==> src/rtl/squarewave_det_pkg.sv <==
`default_nettype none
//------------------------------------------------------------------------------
// Module   : squarewave_det_pkg
// Purpose  : Shared constants and FSM state encoding for the square-wave
//            pulse detector. The default pulse width and tolerance are shared
//            with the pulse generator so both ends agree on 1 ms at 100 MHz.
// Revision : 1.0 - initial release
//------------------------------------------------------------------------------
package squarewave_det_pkg;

    // Nominal pulse width in CLK cycles (1 ms at 100 MHz) and accept tolerance
    localparam int C_DEF_NOM_WIDTH   = 100000;
    localparam int C_DEF_TOL         = 1000;
    localparam int C_DEF_COUNT_WIDTH = 17;
    localparam int C_DEF_SYNC_STAGES = 2;

    // Width of the accepted-pulse counter
    localparam int C_OK_CNT_WIDTH    = 16;

    // Detector FSM state encoding
    localparam int C_STATE_W = 2;
    typedef logic [C_STATE_W-1:0] state_t;

    localparam state_t C_ST_ARM      = 2'd0;  // wait for input low after reset
    localparam state_t C_ST_IDLE     = 2'd1;  // armed, waiting for a rising edge
    localparam state_t C_ST_HIGH     = 2'd2;  // measuring high time
    localparam state_t C_ST_WAIT_LOW = 2'd3;  // over-long pulse reported, wait for fall

endpackage : squarewave_det_pkg
`default_nettype wire

==> src/rtl/squarewave_det_level_sync.sv <==
`default_nettype none
//------------------------------------------------------------------------------
// Module   : level_sync
// Purpose  : Multi-stage flop synchronizer for an asynchronous level input.
//            The chain resets to a programmable value so the downstream logic
//            sees a known, safe level while reset is asserted.
// Revision : 1.0 - initial release
//------------------------------------------------------------------------------
module level_sync #(
    parameter int   STAGES  = 2,
    parameter logic RST_VAL = 1'b1
) (
    input  logic CLK,
    input  logic RST,
    input  logic i_d,
    output logic o_q
);

    logic [STAGES-1:0] r_sync;

    // Shift the asynchronous input through the synchronizer chain
    always_ff @(posedge CLK) begin
        if (RST) begin
            r_sync <= {STAGES{RST_VAL}};
        end else begin
            r_sync <= {r_sync[STAGES-2:0], i_d};
        end
    end

    assign o_q = r_sync[STAGES-1];

endmodule : level_sync
`default_nettype wire

==> src/rtl/squarewave_det.sv <==
`default_nettype none
//------------------------------------------------------------------------------
// Module   : squarewave_det
// Purpose  : Receive-side square-wave pulse detector. Synchronizes an
//            asynchronous pulse input, measures its high time in CLK cycles
//            and classifies each pulse as OK / SHORT / LONG against a nominal
//            width and tolerance. Results are held until the next report.
// Revision : 1.0 - initial release
//------------------------------------------------------------------------------
module squarewave_det
    import squarewave_det_pkg::*;
#(
    parameter int COUNT_WIDTH = C_DEF_COUNT_WIDTH,
    parameter int NOM_WIDTH   = C_DEF_NOM_WIDTH,
    parameter int TOL         = C_DEF_TOL,
    parameter int SYNC_STAGES = C_DEF_SYNC_STAGES
) (
    input  logic                      CLK,
    input  logic                      RST,
    input  logic                      D,
    output logic                      RISE,
    output logic                      DONE,
    output logic [COUNT_WIDTH-1:0]    WIDTH,
    output logic                      OK,
    output logic                      SHORT,
    output logic                      LONG,
    output logic [C_OK_CNT_WIDTH-1:0] OK_CNT
);

    // Measurement limits expressed in counter width. The counter saturates at
    // C_LIMIT, so an over-long pulse is reported as one past the limit.
    localparam logic [COUNT_WIDTH-1:0] C_LIMIT  = COUNT_WIDTH'(NOM_WIDTH + TOL);
    localparam logic [COUNT_WIDTH-1:0] C_LONG_W = COUNT_WIDTH'(NOM_WIDTH + TOL + 1);
    localparam logic [COUNT_WIDTH-1:0] C_MIN_OK = COUNT_WIDTH'(NOM_WIDTH - TOL);
    localparam logic [COUNT_WIDTH-1:0] C_ONE    = COUNT_WIDTH'(1);

    // Synchronized input level
    logic w_s;

    // FSM state
    state_t r_state;
    state_t w_state_nxt;

    // Measurement counter
    logic [COUNT_WIDTH-1:0] r_cnt;
    logic [COUNT_WIDTH-1:0] w_cnt_nxt;

    // Per-cycle decisions from the output logic
    logic                   w_rise;
    logic                   w_report;
    logic [COUNT_WIDTH-1:0] w_rep_width;
    logic                   w_rep_long;
    logic                   w_rep_short;
    logic                   w_rep_ok;

    // Registered outputs
    logic                      r_rise;
    logic                      r_done;
    logic [COUNT_WIDTH-1:0]    r_width;
    logic                      r_ok;
    logic                      r_short;
    logic                      r_long;
    logic [C_OK_CNT_WIDTH-1:0] r_ok_cnt;

    //--------------------------------------------------------------------------
    // Input synchronizer; resets high so a pulse in progress at reset release
    // is never mistaken for a fresh rising edge.
    //--------------------------------------------------------------------------
    level_sync #(
        .STAGES  (SYNC_STAGES),
        .RST_VAL (1'b1)
    ) u_sync (
        .CLK (CLK),
        .RST (RST),
        .i_d (D),
        .o_q (w_s)
    );

    // FSM state register
    always_ff @(posedge CLK) begin
        if (RST) begin
            r_state <= C_ST_ARM;
        end else begin
            r_state <= w_state_nxt;
        end
    end

    // FSM next-state logic
    always_comb begin
        w_state_nxt = r_state;
        case (r_state)
            C_ST_ARM: begin
                if (!w_s) begin
                    w_state_nxt = C_ST_IDLE;
                end
            end
            C_ST_IDLE: begin
                if (w_s) begin
                    w_state_nxt = C_ST_HIGH;
                end
            end
            C_ST_HIGH: begin
                if (!w_s) begin
                    w_state_nxt = C_ST_IDLE;
                end else if (r_cnt == C_LIMIT) begin
                    w_state_nxt = C_ST_WAIT_LOW;
                end
            end
            C_ST_WAIT_LOW: begin
                if (!w_s) begin
                    w_state_nxt = C_ST_IDLE;
                end
            end
            default: begin
                w_state_nxt = C_ST_ARM;
            end
        endcase
    end

    // FSM output logic: rise strobe, counter update and report decision
    always_comb begin
        w_rise      = 1'b0;
        w_report    = 1'b0;
        w_rep_width = r_cnt;
        w_rep_long  = 1'b0;
        w_cnt_nxt   = r_cnt;
        case (r_state)
            C_ST_IDLE: begin
                if (w_s) begin
                    w_rise    = 1'b1;
                    w_cnt_nxt = C_ONE;
                end
            end
            C_ST_HIGH: begin
                if (!w_s) begin
                    // Pulse ended inside the measurable range
                    w_report    = 1'b1;
                    w_rep_width = r_cnt;
                end else if (r_cnt == C_LIMIT) begin
                    // Still high past the window: report LONG without waiting
                    w_report    = 1'b1;
                    w_rep_width = C_LONG_W;
                    w_rep_long  = 1'b1;
                end else begin
                    w_cnt_nxt = r_cnt + C_ONE;
                end
            end
            default: begin
                w_cnt_nxt = r_cnt;
            end
        endcase
    end

    // Classification of the width being reported this cycle
    always_comb begin
        w_rep_short = !w_rep_long && (w_rep_width < C_MIN_OK);
        w_rep_ok    = !w_rep_long && !w_rep_short;
    end

    // Counter, strobes and held result registers
    always_ff @(posedge CLK) begin
        if (RST) begin
            r_cnt    <= '0;
            r_rise   <= 1'b0;
            r_done   <= 1'b0;
            r_width  <= '0;
            r_ok     <= 1'b0;
            r_short  <= 1'b0;
            r_long   <= 1'b0;
            r_ok_cnt <= '0;
        end else begin
            r_cnt  <= w_cnt_nxt;
            r_rise <= w_rise;
            r_done <= w_report;
            if (w_report) begin
                r_width <= w_rep_width;
                r_ok    <= w_rep_ok;
                r_short <= w_rep_short;
                r_long  <= w_rep_long;
                if (w_rep_ok) begin
                    r_ok_cnt <= r_ok_cnt + 16'd1;
                end
            end
        end
    end

    assign RISE   = r_rise;
    assign DONE   = r_done;
    assign WIDTH  = r_width;
    assign OK     = r_ok;
    assign SHORT  = r_short;
    assign LONG   = r_long;
    assign OK_CNT = r_ok_cnt;

endmodule : squarewave_det
`default_nettype wire
==> config.mk <==
export PLATFORM = asap7
export DESIGN_NAME = squarewave_det
export DESIGN_NICKNAME = d
export VERILOG_FILES = /design/src/rtl/squarewave_det_pkg.sv /design/src/rtl/squarewave_det_level_sync.sv /design/src/rtl/squarewave_det.sv
export SDC_FILE = /design/constraint.sdc
export NUM_CORES = 1
export LEC_CHECK = 0
export BUFFER_PORTS_ARGS = -buffer_cell BUFx2_ASAP7_75t_R
export CAP_MARGIN = 20
export CORE_UTILIZATION = 30
export CORNER = BC
export DETAILED_ROUTE_END_ITERATION = 6
export PLACE_DENSITY = 0.6
export SYNTH_ARGS = -nofsm -noshare
export SYNTH_HDL_FRONTEND = slang
export SYNTH_SLANG_ARGS = --single-unit
==> constraint.sdc <==
# times in ps, capacitances in fF
create_clock -name CLK -period 433 [get_ports CLK]
set_input_delay 86.6 -clock CLK [delete_from_list [all_inputs] [get_ports CLK]]
set_output_delay 86.6 -clock CLK [all_outputs]
set_load 1 [all_outputs]
==> impl_metrics.ini, run 1 <==
[synthesis]
ys_ff_latch = 59
yosysUniqueCellTypes = 33
synth_top_area_cell = DFFHQNx1
yosysWarnings = 1
ys_top_cells_by_area = DFFHQNx1 (38%), INVx1 (6.3%), OA211x2 (6.0%)
syn-num-nets = 364
synthCells = 361
synth_top_area_share_pct = 38.3
synthesis.area_um2 = 44.9
synth_seq_area_share_pct = 38.3
syn_area_per_cell_um2 = 0.124

[placement]
dp_hpwl_um = 630
numPortBuffers = 40
dp_cells = 466
place.gp.congestion = 0.539
post_dp_cell_area_um2 = 48.2

[sta]
fin_tns_setup_ps = 0
fmax_ghz = 3.63
layout_worst_path_cycle_share_pct = 63.6
relSlewSlack_pct = 58.3
finalHoldViolCount = 0
setup_violations = 0
skew_ps = 3.47
finalCriticalPeriod_ps = 275
worst-slew-pin-transition_ps = 133
finalMaxSlewViolations = 0
rsz0062_at_grt = false

[global_routing]
grt-ovfl-total = 0
grt_pass1_wl_um = 1480
grt_max_degree = 31
grt_usage_pct = 5.80
first_global_vias = 3006

[layout]
nFillCells = 715
design_area_um2 = 50.2
areaGrowthSynthToFinish_pct = 11.9
drive_gt1_share_pct = 29.1
fin_cells = 482
antenna_cells = 0
nets = 390

[die]
fp-row-count = 45
die_w_um = 14.2
start_util_pct = 30.3
die_y_um = 14.2
io-pin-count = 41
coreArea_um2 = 148
die-area_um2 = 202

[clock_network]
htreeDepth = 3
cts_tree = done
cts_made_buffers = 9
postCtsSetupRepairBufs = 0
cts_buffer_depth = 2
numClockSinks = 59
clk_pin_slew_worst_paths_ps = 16
clk_latency_ps = 46
clockRootBuffer = BUFx4
ctsHoldBuffers = 0
cts_resized = 0

[critical_path]
worstSetupStartpointType = flip-flop
crit_type = reg -> reg
crit_fanout = 30
worst-endpoint-arrival_ps = 319
critPathSlowestCell = DFFHQNx1
path_cells = AND4x1 -> AND5x1 -> AO31x2 -> NAND2x1 -> OA211x2
endpoint_kind = flip-flop
critPathTopFamily = simple AND/OR/NAND/NOR gates
critPathMaxStageDelay_ps = 57
critical_path_required_ps = 476
cp_num_buf_inv = 0

[drt]
drtPass1Iterations = 4
routed_wl_um = 901
avgRoutedWirePerCell_um = 1.87
vias = 3271
ant_nets = 0
vias_per_cell = 6.79
drt-initial-drc-count = 90
drc = 0

[flow_run]
maxCapViolCount = 0

[power_and_ir_drop]
p_leak_uw = 0.0312
p_per_area_nw_per_um2 = 8290
p_total_uw = 416
peakVddDrop_mv = 2.04

[status]
outcome = finished, final reports clean

[min_path]
hold_path.class = reg -> reg
-- cells by family after synthesis --
logic type	count (synthesis)	synth area share (%)
AND/OR/NAND/NOR	115	25.0
AO/OA/AOI/OAI	94	24.3
buffers and inverters	91	11.6
flip-flops	59	38.3
XOR/XNOR	2	0.715
-- cell usage after synthesis --
cell type  count
INVx1         65
DFFHQNx1      59
AO21x1        27
OA211x2       23
NOR2x1        20
AND3x1        19
BUFx2         17
OA21x2        14
OR3x1         13
NAND2x1       11
OR4x1         11
OR5x1          9
OR2x2          8
AND5x1         7
OAI21x1        7
AND4x1         6
AO221x1        6
AO32x1         5
NOR3x1         5
AOI211x1       4
BUFx6f         4
BUFx4f         3
AND2x2         2
AOI21x1        2
AOI221x1       2
BUFx3          2
OA31x2         2
OR3x2          2
XNOR2x2        2
AO221x2        1
AO31x2         1
OR3x4          1
OR4x2          1
-- worst reg2reg max path, stage by stage (launching register included) --
cell and delay, ps:
DFFHQNx1 57, AND4x1 33, AND5x1 34, AO31x2 50, NAND2x1 57, OA211x2 42
-- per-stage QoR --
stage	setup slack (ps)	util (%)	hold slack, ps
CTS	158	33.9	28.5
finish	158	33.9	28.6
floorplan	210	-	30.4
detailed placement	106	32.5	30.8
global placement	105	32.5	30.9
global route	149	33.9	28.5
-- state kept, by name, indices dropped and copies added, names as in the netlist --
signal / cells
WIDTH: 17
r_cnt: 17
OK_CNT: 16
r_state: 2
u_sync.r_sync: 2
DONE: 1
LONG: 1
OK: 1
RISE: 1
SHORT: 1
-- power by group --
part           switching, µW  total, µW  internal [µW]
Clock                   81.2        193            112
Combinational           11.0       15.5           4.48
Sequential              1.37        208            206
-- path summary, 6_finish.rpt --
path | cells after the start | end | slack [ps] | start
worst max register to register | 5 | WIDTH[12]$_SDFFE_PP0P_ | 158 | r_cnt[10]$_SDFFE_PP0P_
worst min-delay path | 1 | u_sync.r_sync[1]$_SDFF_PP1_ | 29 | u_sync.r_sync[0]$_SDFF_PP1_
worst min register to register | 1 | u_sync.r_sync[1]$_SDFF_PP1_ | 29 | u_sync.r_sync[0]$_SDFF_PP1_
worst max-delay path | 5 | WIDTH[12]$_SDFFE_PP0P_ | 158 | r_cnt[10]$_SDFFE_PP0P_
-- routing by layer --
metal	vias to the layer above	wire [µm]	global-route usage [%]
M1	1323	-	-
M2	1746	384	13.9
M3	176	418	10.5
M4	26	80	2.49
M5	0	18	1.57
M6	0	0	0
M7	-	0	0
-- layout make-up --
class	count	area, µm²	area share [%]
Timing Repair Buffer	41	3.00	5.98
Multi-Input combinational cell	211	22.5	44.8
Clock buffer	14	1.90	3.78
Inverter	65	2.84	5.66
Tap cell	90	2.62	5.23
Clock inverter	2	0.146	0.290
Sequential cell	59	17.2	34.3
-- placed cells by master (no fill, tap or decap) --
master | synthesis | layout
BUFx4 | 0 | 9
OA21x2 | 14 | 14
BUFx24 | 0 | 1
AO221x1 | 6 | 6
OR2x2 | 8 | 8
NAND2x1 | 11 | 11
AO221x2 | 1 | 1
INVx1 | 65 | 65
AOI221x1 | 2 | 2
AND4x1 | 6 | 6
OAI21x1 | 7 | 7
NOR2x1 | 20 | 20
AOI21x1 | 2 | 2
AO32x1 | 5 | 5
XNOR2x2 | 2 | 2
INVx3 | 0 | 2
AND3x1 | 19 | 19
OR4x1 | 11 | 11
BUFx3 | 2 | 1
OR4x2 | 1 | 1
AO31x2 | 1 | 1
AO21x1 | 27 | 27
OR3x4 | 1 | 1
OA31x2 | 2 | 2
OA211x2 | 23 | 23
OR3x1 | 13 | 13
OR5x1 | 9 | 9
NOR3x1 | 5 | 5
AND5x1 | 7 | 7
AOI211x1 | 4 | 4
OR3x2 | 2 | 2
BUFx2 | 17 | 41
DFFHQNx1 | 59 | 59
AND2x2 | 2 | 2
BUFx4f | 3 | 2
BUFx12 | 0 | 1
No activity file was read; power rests on OpenSTA's default activity.
==> inputs of run 2 (changes only) <==
==> constraint.sdc (replaced) <==
# times in ps, capacitances in fF
create_clock -name CLK -period 277 [get_ports CLK]
set_input_delay 55.4 -clock CLK [delete_from_list [all_inputs] [get_ports CLK]]
set_output_delay 55.4 -clock CLK [all_outputs]
set_load 1 [all_outputs]
==> run 2 against run 1 <==
Net effect: sequential share of layout area decreased by 0.29 points; first-iteration DRC count stayed put; non-clock buffer count is 6 higher; global-route usage up 0.11 points; via count up 1.7%; largest power group unchanged; fmax increased by 17%; total power up 53%; setup slack lost 120 ps; cell count up 1.0%; critical path depth stayed put; combinational power rose by 67%.
==> impl_metrics.ini, run 2 (synthesis results as in run 1) <==
[global_routing]
use_m2_pct = 13.9
grt-ovfl-total = 0
use_m3_pct = 10.6
first_global_vias = 3099
grt_util_m4_pct = 2.99
grt_usage_pct = 5.91
grt-busiest-layer = M2
grt_max_degree = 30
grt_pass1_wl_um = 1500

[layout]
utilization_pct = 34.1
drive_gt1_share_pct = 30.0
areaGrowthSynthToFinish_pct = 12.8
antenna_cells = 0
layout_commonest_cell = INVx1
nets = 396
fin_cells = 487
design_area_um2 = 50.6
layout_common_cells = INVx1 (65), DFFHQNx1 (59), BUFx2 (42), AO21x1 (27), OA211x2 (23)

[sta]
postLayoutSetupSlackWorst_ps = 41.6
fmax_ghz = 4.25
finalCriticalPeriod_ps = 235
setup_violations = 0
worst-slew-pin-transition_ps = 100
skew_ps = 3.07
fin_tns_setup_ps = 0
rsz0062_at_grt = false
relSlewSlack_pct = 68.6
finalMaxSlewViolations = 0
layout_worst_path_cycle_share_pct = 85.0
finalHoldViolCount = 0

[die]
start_util_pct = 30.3
die-area_um2 = 202
fp-row-count = 45
coreArea_um2 = 148
die_y_um = 14.2
die_w_um = 14.2
io-pin-count = 41

[clock_network]
numClockSinks = 59
clockRootBuffer = BUFx4
postCtsSetupRepairBufs = 0
htreeDepth = 3
clk_pin_slew_worst_paths_ps = 14
cts_buffer_depth = 2
cts_made_buffers = 9
cts_resized = 0
cts_tree = done
ctsHoldBuffers = 0
clk_latency_ps = 47

[critical_path]
critPathMaxStageDelay_ps = 59
critical_path_required_ps = 322
path_cells = OR4x1 -> OR5x1 -> OA31x2 -> OA211x2 -> AO221x2
worstSetupStartpointType = flip-flop
crit_type = reg -> reg
endpoint_kind = flip-flop
worst-endpoint-arrival_ps = 281
reg2reg_to = r_cnt[16]$_SDFFE_PP0P_
r2r_cells = 5
crit_fanout = 24
worst-r2r-setup-slack_ps = 42
r2r_start = r_cnt[9]$_SDFFE_PP0P_
critPathSlowestCell = DFFHQNx1

[placement]
place.gp.congestion = 0.550
numPortBuffers = 40
pre_cts_slack_ps = 39.1
dp_cells = 472
dp_hpwl_um = 631
post_dp_cell_area_um2 = 48.7

[drt]
routed_wl_um = 919
avgRoutedWirePerCell_um = 1.89
vias_per_cell = 6.83
drc = 0
drtPass1Iterations = 4
ant_nets = 0
vias = 3327
drt-initial-drc-count = 90

[status]
outcome = finished, final reports clean

[power_and_ir_drop]
peakVddDrop_mv = 2.82
p_per_area_nw_per_um2 = 12500
p_leak_uw = 0.0318

[flow_run]
maxCapViolCount = 0

[min_path]
hold_path.class = in -> reg
hold_path_end = u_sync.r_sync[0]$_SDFF_PP1_
hold_depth = 2
worst_hold_startpoint = D
run 2: report_power, final:
group          switching (µW)  internal (µW)
clock                     117            167
combinational            17.7           8.26
sequential               1.97            323
run 2: area by class of cell:
cell class / instances / area [µm²]
Fill cell: 686 / 97.7
Multi-Input combinational cell: 211 / 22.5
Sequential cell: 59 / 17.2
Timing Repair Buffer: 47 / 3.59
Inverter: 65 / 2.84
Tap cell: 90 / 2.62
Clock buffer: 15 / 1.88
run 2: how the worst max path moves through the flow:
stage,start,endpoint,slack (ps)
3_3_place_gp,r_cnt[3]$_SDFFE_PP0P_,r_cnt[16]$_SDFFE_PP0P_,40
4_1_cts,r_cnt[3]$_SDFFE_PP0P_,r_cnt[16]$_SDFFE_PP0P_,43
6_report,r_cnt[9]$_SDFFE_PP0P_,r_cnt[16]$_SDFFE_PP0P_,42
3_5_place_dp,r_cnt[9]$_SDFFE_PP0P_,r_cnt[16]$_SDFFE_PP0P_,39
2_1_floorplan,OK_CNT[0]$_SDFFE_PP0P_,OK_CNT[15]$_SDFFE_PP0P_,54
5_1_grt,r_cnt[9]$_SDFFE_PP0P_,r_cnt[16]$_SDFFE_PP0P_,38
run 2: per-layer routing:
metal  routed length [µm]  vias up
M7                      0        -
M6                      0        0
M5                     18        0
M4                     92       31
M3                    425      167
M2                    383     1795
M1                      -     1334
run 2: critical path: cells and delay by family (launching register included):
family	cells	cell delay [ps]
AOI/OAI and AO/OA	3	105
and+or+nand+nor	2	66
DFF	1	59
run 2: metrics by stage:
| step | hold slack [ps] | total power (µW) |
|---|---|---|
| CTS | 21.5 | 640 |
| detailed placement | 30.6 | 362 |
| global route | 19.7 | 651 |
| floorplan | 30.4 | 359 |
| global placement | 30.8 | 362 |
| finish | 22.5 | 635 |
==> inputs of run 3 (changes only) <==
--- a/config.mk
+++ b/config.mk
@@ -10,7 +10,7 @@
 export CORE_UTILIZATION = 30
 export CORNER = BC
 export DETAILED_ROUTE_END_ITERATION = 6
-export PLACE_DENSITY = 0.6
+export PLACE_DENSITY = 0.61
 export SYNTH_ARGS = -nofsm -noshare
 export SYNTH_HDL_FRONTEND = slang
 export SYNTH_SLANG_ARGS = --single-unit
==> constraint.sdc (replaced) <==
# times in ps, capacitances in fF
create_clock -name CLK -period 202 [get_ports CLK]
set_input_delay 40.4 -clock CLK [delete_from_list [all_inputs] [get_ports CLK]]
set_output_delay 40.4 -clock CLK [all_outputs]
set_load 1 [all_outputs]
==> run 3 against run 2 <==
Net effect: sequential power up 37%; critical path depth up 2; cell count up 13%; fmax up 18%.
==> impl_metrics.ini, run 3 (synthesis results as in run 1) <==
[status]
outcome = finished, final reports clean

[drt]
vias_per_cell = 6.61
avgRoutedWirePerCell_um = 1.79
ant_nets = 0
drc = 0
vias = 3637
drtPass1Iterations = 4
drt-initial-drc-count = 130
routed_wl_um = 982

[flow_run]
maxCapViolCount = 0

[min_path]
hold_path.class = in -> reg

[power_and_ir_drop]
p_per_area_nw_per_um2 = 15100
p_sw_share_pct = 23.4
p_seq_share_pct = 51.7
peakVddDrop_mv = 6.00
p_clk_share_pct = 43.0
p_leak_uw = 0.0415
p_int_uw = 659
comb_power_share_pct = 5.4
power_switching_uw = 201

[critical_path]
worst-endpoint-arrival_ps = 238
worstSetupStartpointType = flip-flop
critical_path_required_ps = 241
worst-r2r-setup-slack_ps = 3
crit_type = reg -> reg
endpoint_kind = flip-flop
crit_fanout = 5

[layout]
fin_cells = 550
nFillCells = 693
drive_gt1_share_pct = 40.4
areaGrowthSynthToFinish_pct = 26.9
design_area_um2 = 57.0
nets = 458
layout_commonest_cell = INVx1
layout_common_cells = INVx1 (65), DFFHQNx1 (58), BUFx3 (57), BUFx2 (42), AO21x1 (27)
antenna_cells = 0
utilization_pct = 38.4

[clock_network]
clk_latency_ps = 46
numClockSinks = 59
clk_pin_slew_worst_paths_ps = 15
cts_tree = done
htreeDepth = 3
clockRootBuffer = BUFx4
cts_buffer_depth = 2
cts_made_buffers = 9

[sta]
setup_violations = 0
fmax_ghz = 5.03
worst-slew-pin-transition_ps = 64.0
relSlewSlack_pct = 80.0
skew_ps = 3.06
finalMaxSlewViolations = 0
rsz0062_at_grt = false
layout_worst_path_cycle_share_pct = 98.4
finalCriticalPeriod_ps = 199
finalHoldViolCount = 0

[global_routing]
grt_pass1_wl_um = 1610
grt_max_degree = 49
grt-ovfl-total = 0
first_global_vias = 3422
grt_usage_pct = 6.30

[placement]
post_dp_cell_area_um2 = 53.7
dp_hpwl_um = 691
numPortBuffers = 40
dp_cells = 525
place.gp.congestion = 0.531

[die]
die_y_um = 14.2
fp-row-count = 45
die-area_um2 = 202
die_w_um = 14.2
io-pin-count = 41
coreArea_um2 = 148
start_util_pct = 30.3
[run 3: routing by layer]
metal | track usage [%] | wire length, µm
M2 | 14.7 | 399
M3 | 11.7 | 464
M4 | 2.35 | 90
M5 | 2.01 | 27
M6 | 0 | 0
M7 | 0 | 0
[run 3: layout make-up]
cell class	instances	area (µm²)	area share (%)
clock buffers	13	1.57	2.76
clock inverters	3	0.219	0.384
inverters	65	2.84	4.99
multi-input cells	212	23.1	40.5
flip-flops and latches	59	17.2	30.2
well taps	90	2.62	4.61
repair buffers	108	9.43	16.6
[run 3: power groups by stage]
stage	registers, µW	logic [µW]	clock network, µW
2_1_floorplan	461	32.2	0
3_3_place_gp	460	42.4	0
3_5_place_dp	460	42.6	0
4_1_cts	445	45.8	374
5_1_grt	444	48.2	387
6_report	445	46.1	370
[run 3: final timing paths]
kind,cells after the start,from,end
worst min register to register,1,u_sync.r_sync[0]$_SDFF_PP1_,u_sync.r_sync[1]$_SDFF_PP1_
worst max register to register,7,r_cnt[4]$_SDFFE_PP0P_,r_cnt[12]$_SDFFE_PP0P_
worst min-delay path,2,D,u_sync.r_sync[0]$_SDFF_PP1_
worst max-delay path,7,r_cnt[4]$_SDFFE_PP0P_,r_cnt[12]$_SDFFE_PP0P_
[run 3: metrics by stage]
stage	worst slack, ps	hold WS [ps]	power, µW	TNS [ps]
floorplan	-19.3	30.4	493	-75.4
global placement	-11.2	30.9	503	-14.8
detailed placement	-13.4	30.6	503	-47.2
CTS	-1.16	6.01	865	-1.16
global route	0.0562	4.86	880	0
finish	3.15	7.61	860	0
[run 3: worst max-delay path, stage by stage (launching register included)]
cell and delay, ps:
DFFHQNx1 43, BUFx3 18, AND4x1 23, AND5x2 28
AO31x2 27, BUFx6f 17, OA21x2 17, OA31x2 18
[run 3: repair_timing]
item / in CTS / in global routing
cloned: 4 / 0
pin swaps: 2 / 5
endpoints found under the setup margin: 2 / 27
endpoints found under the hold margin: 0 / 0
setup buffers: 3 / 2
hold buffers: 0 / 0
gates resized for setup: 8 / 0
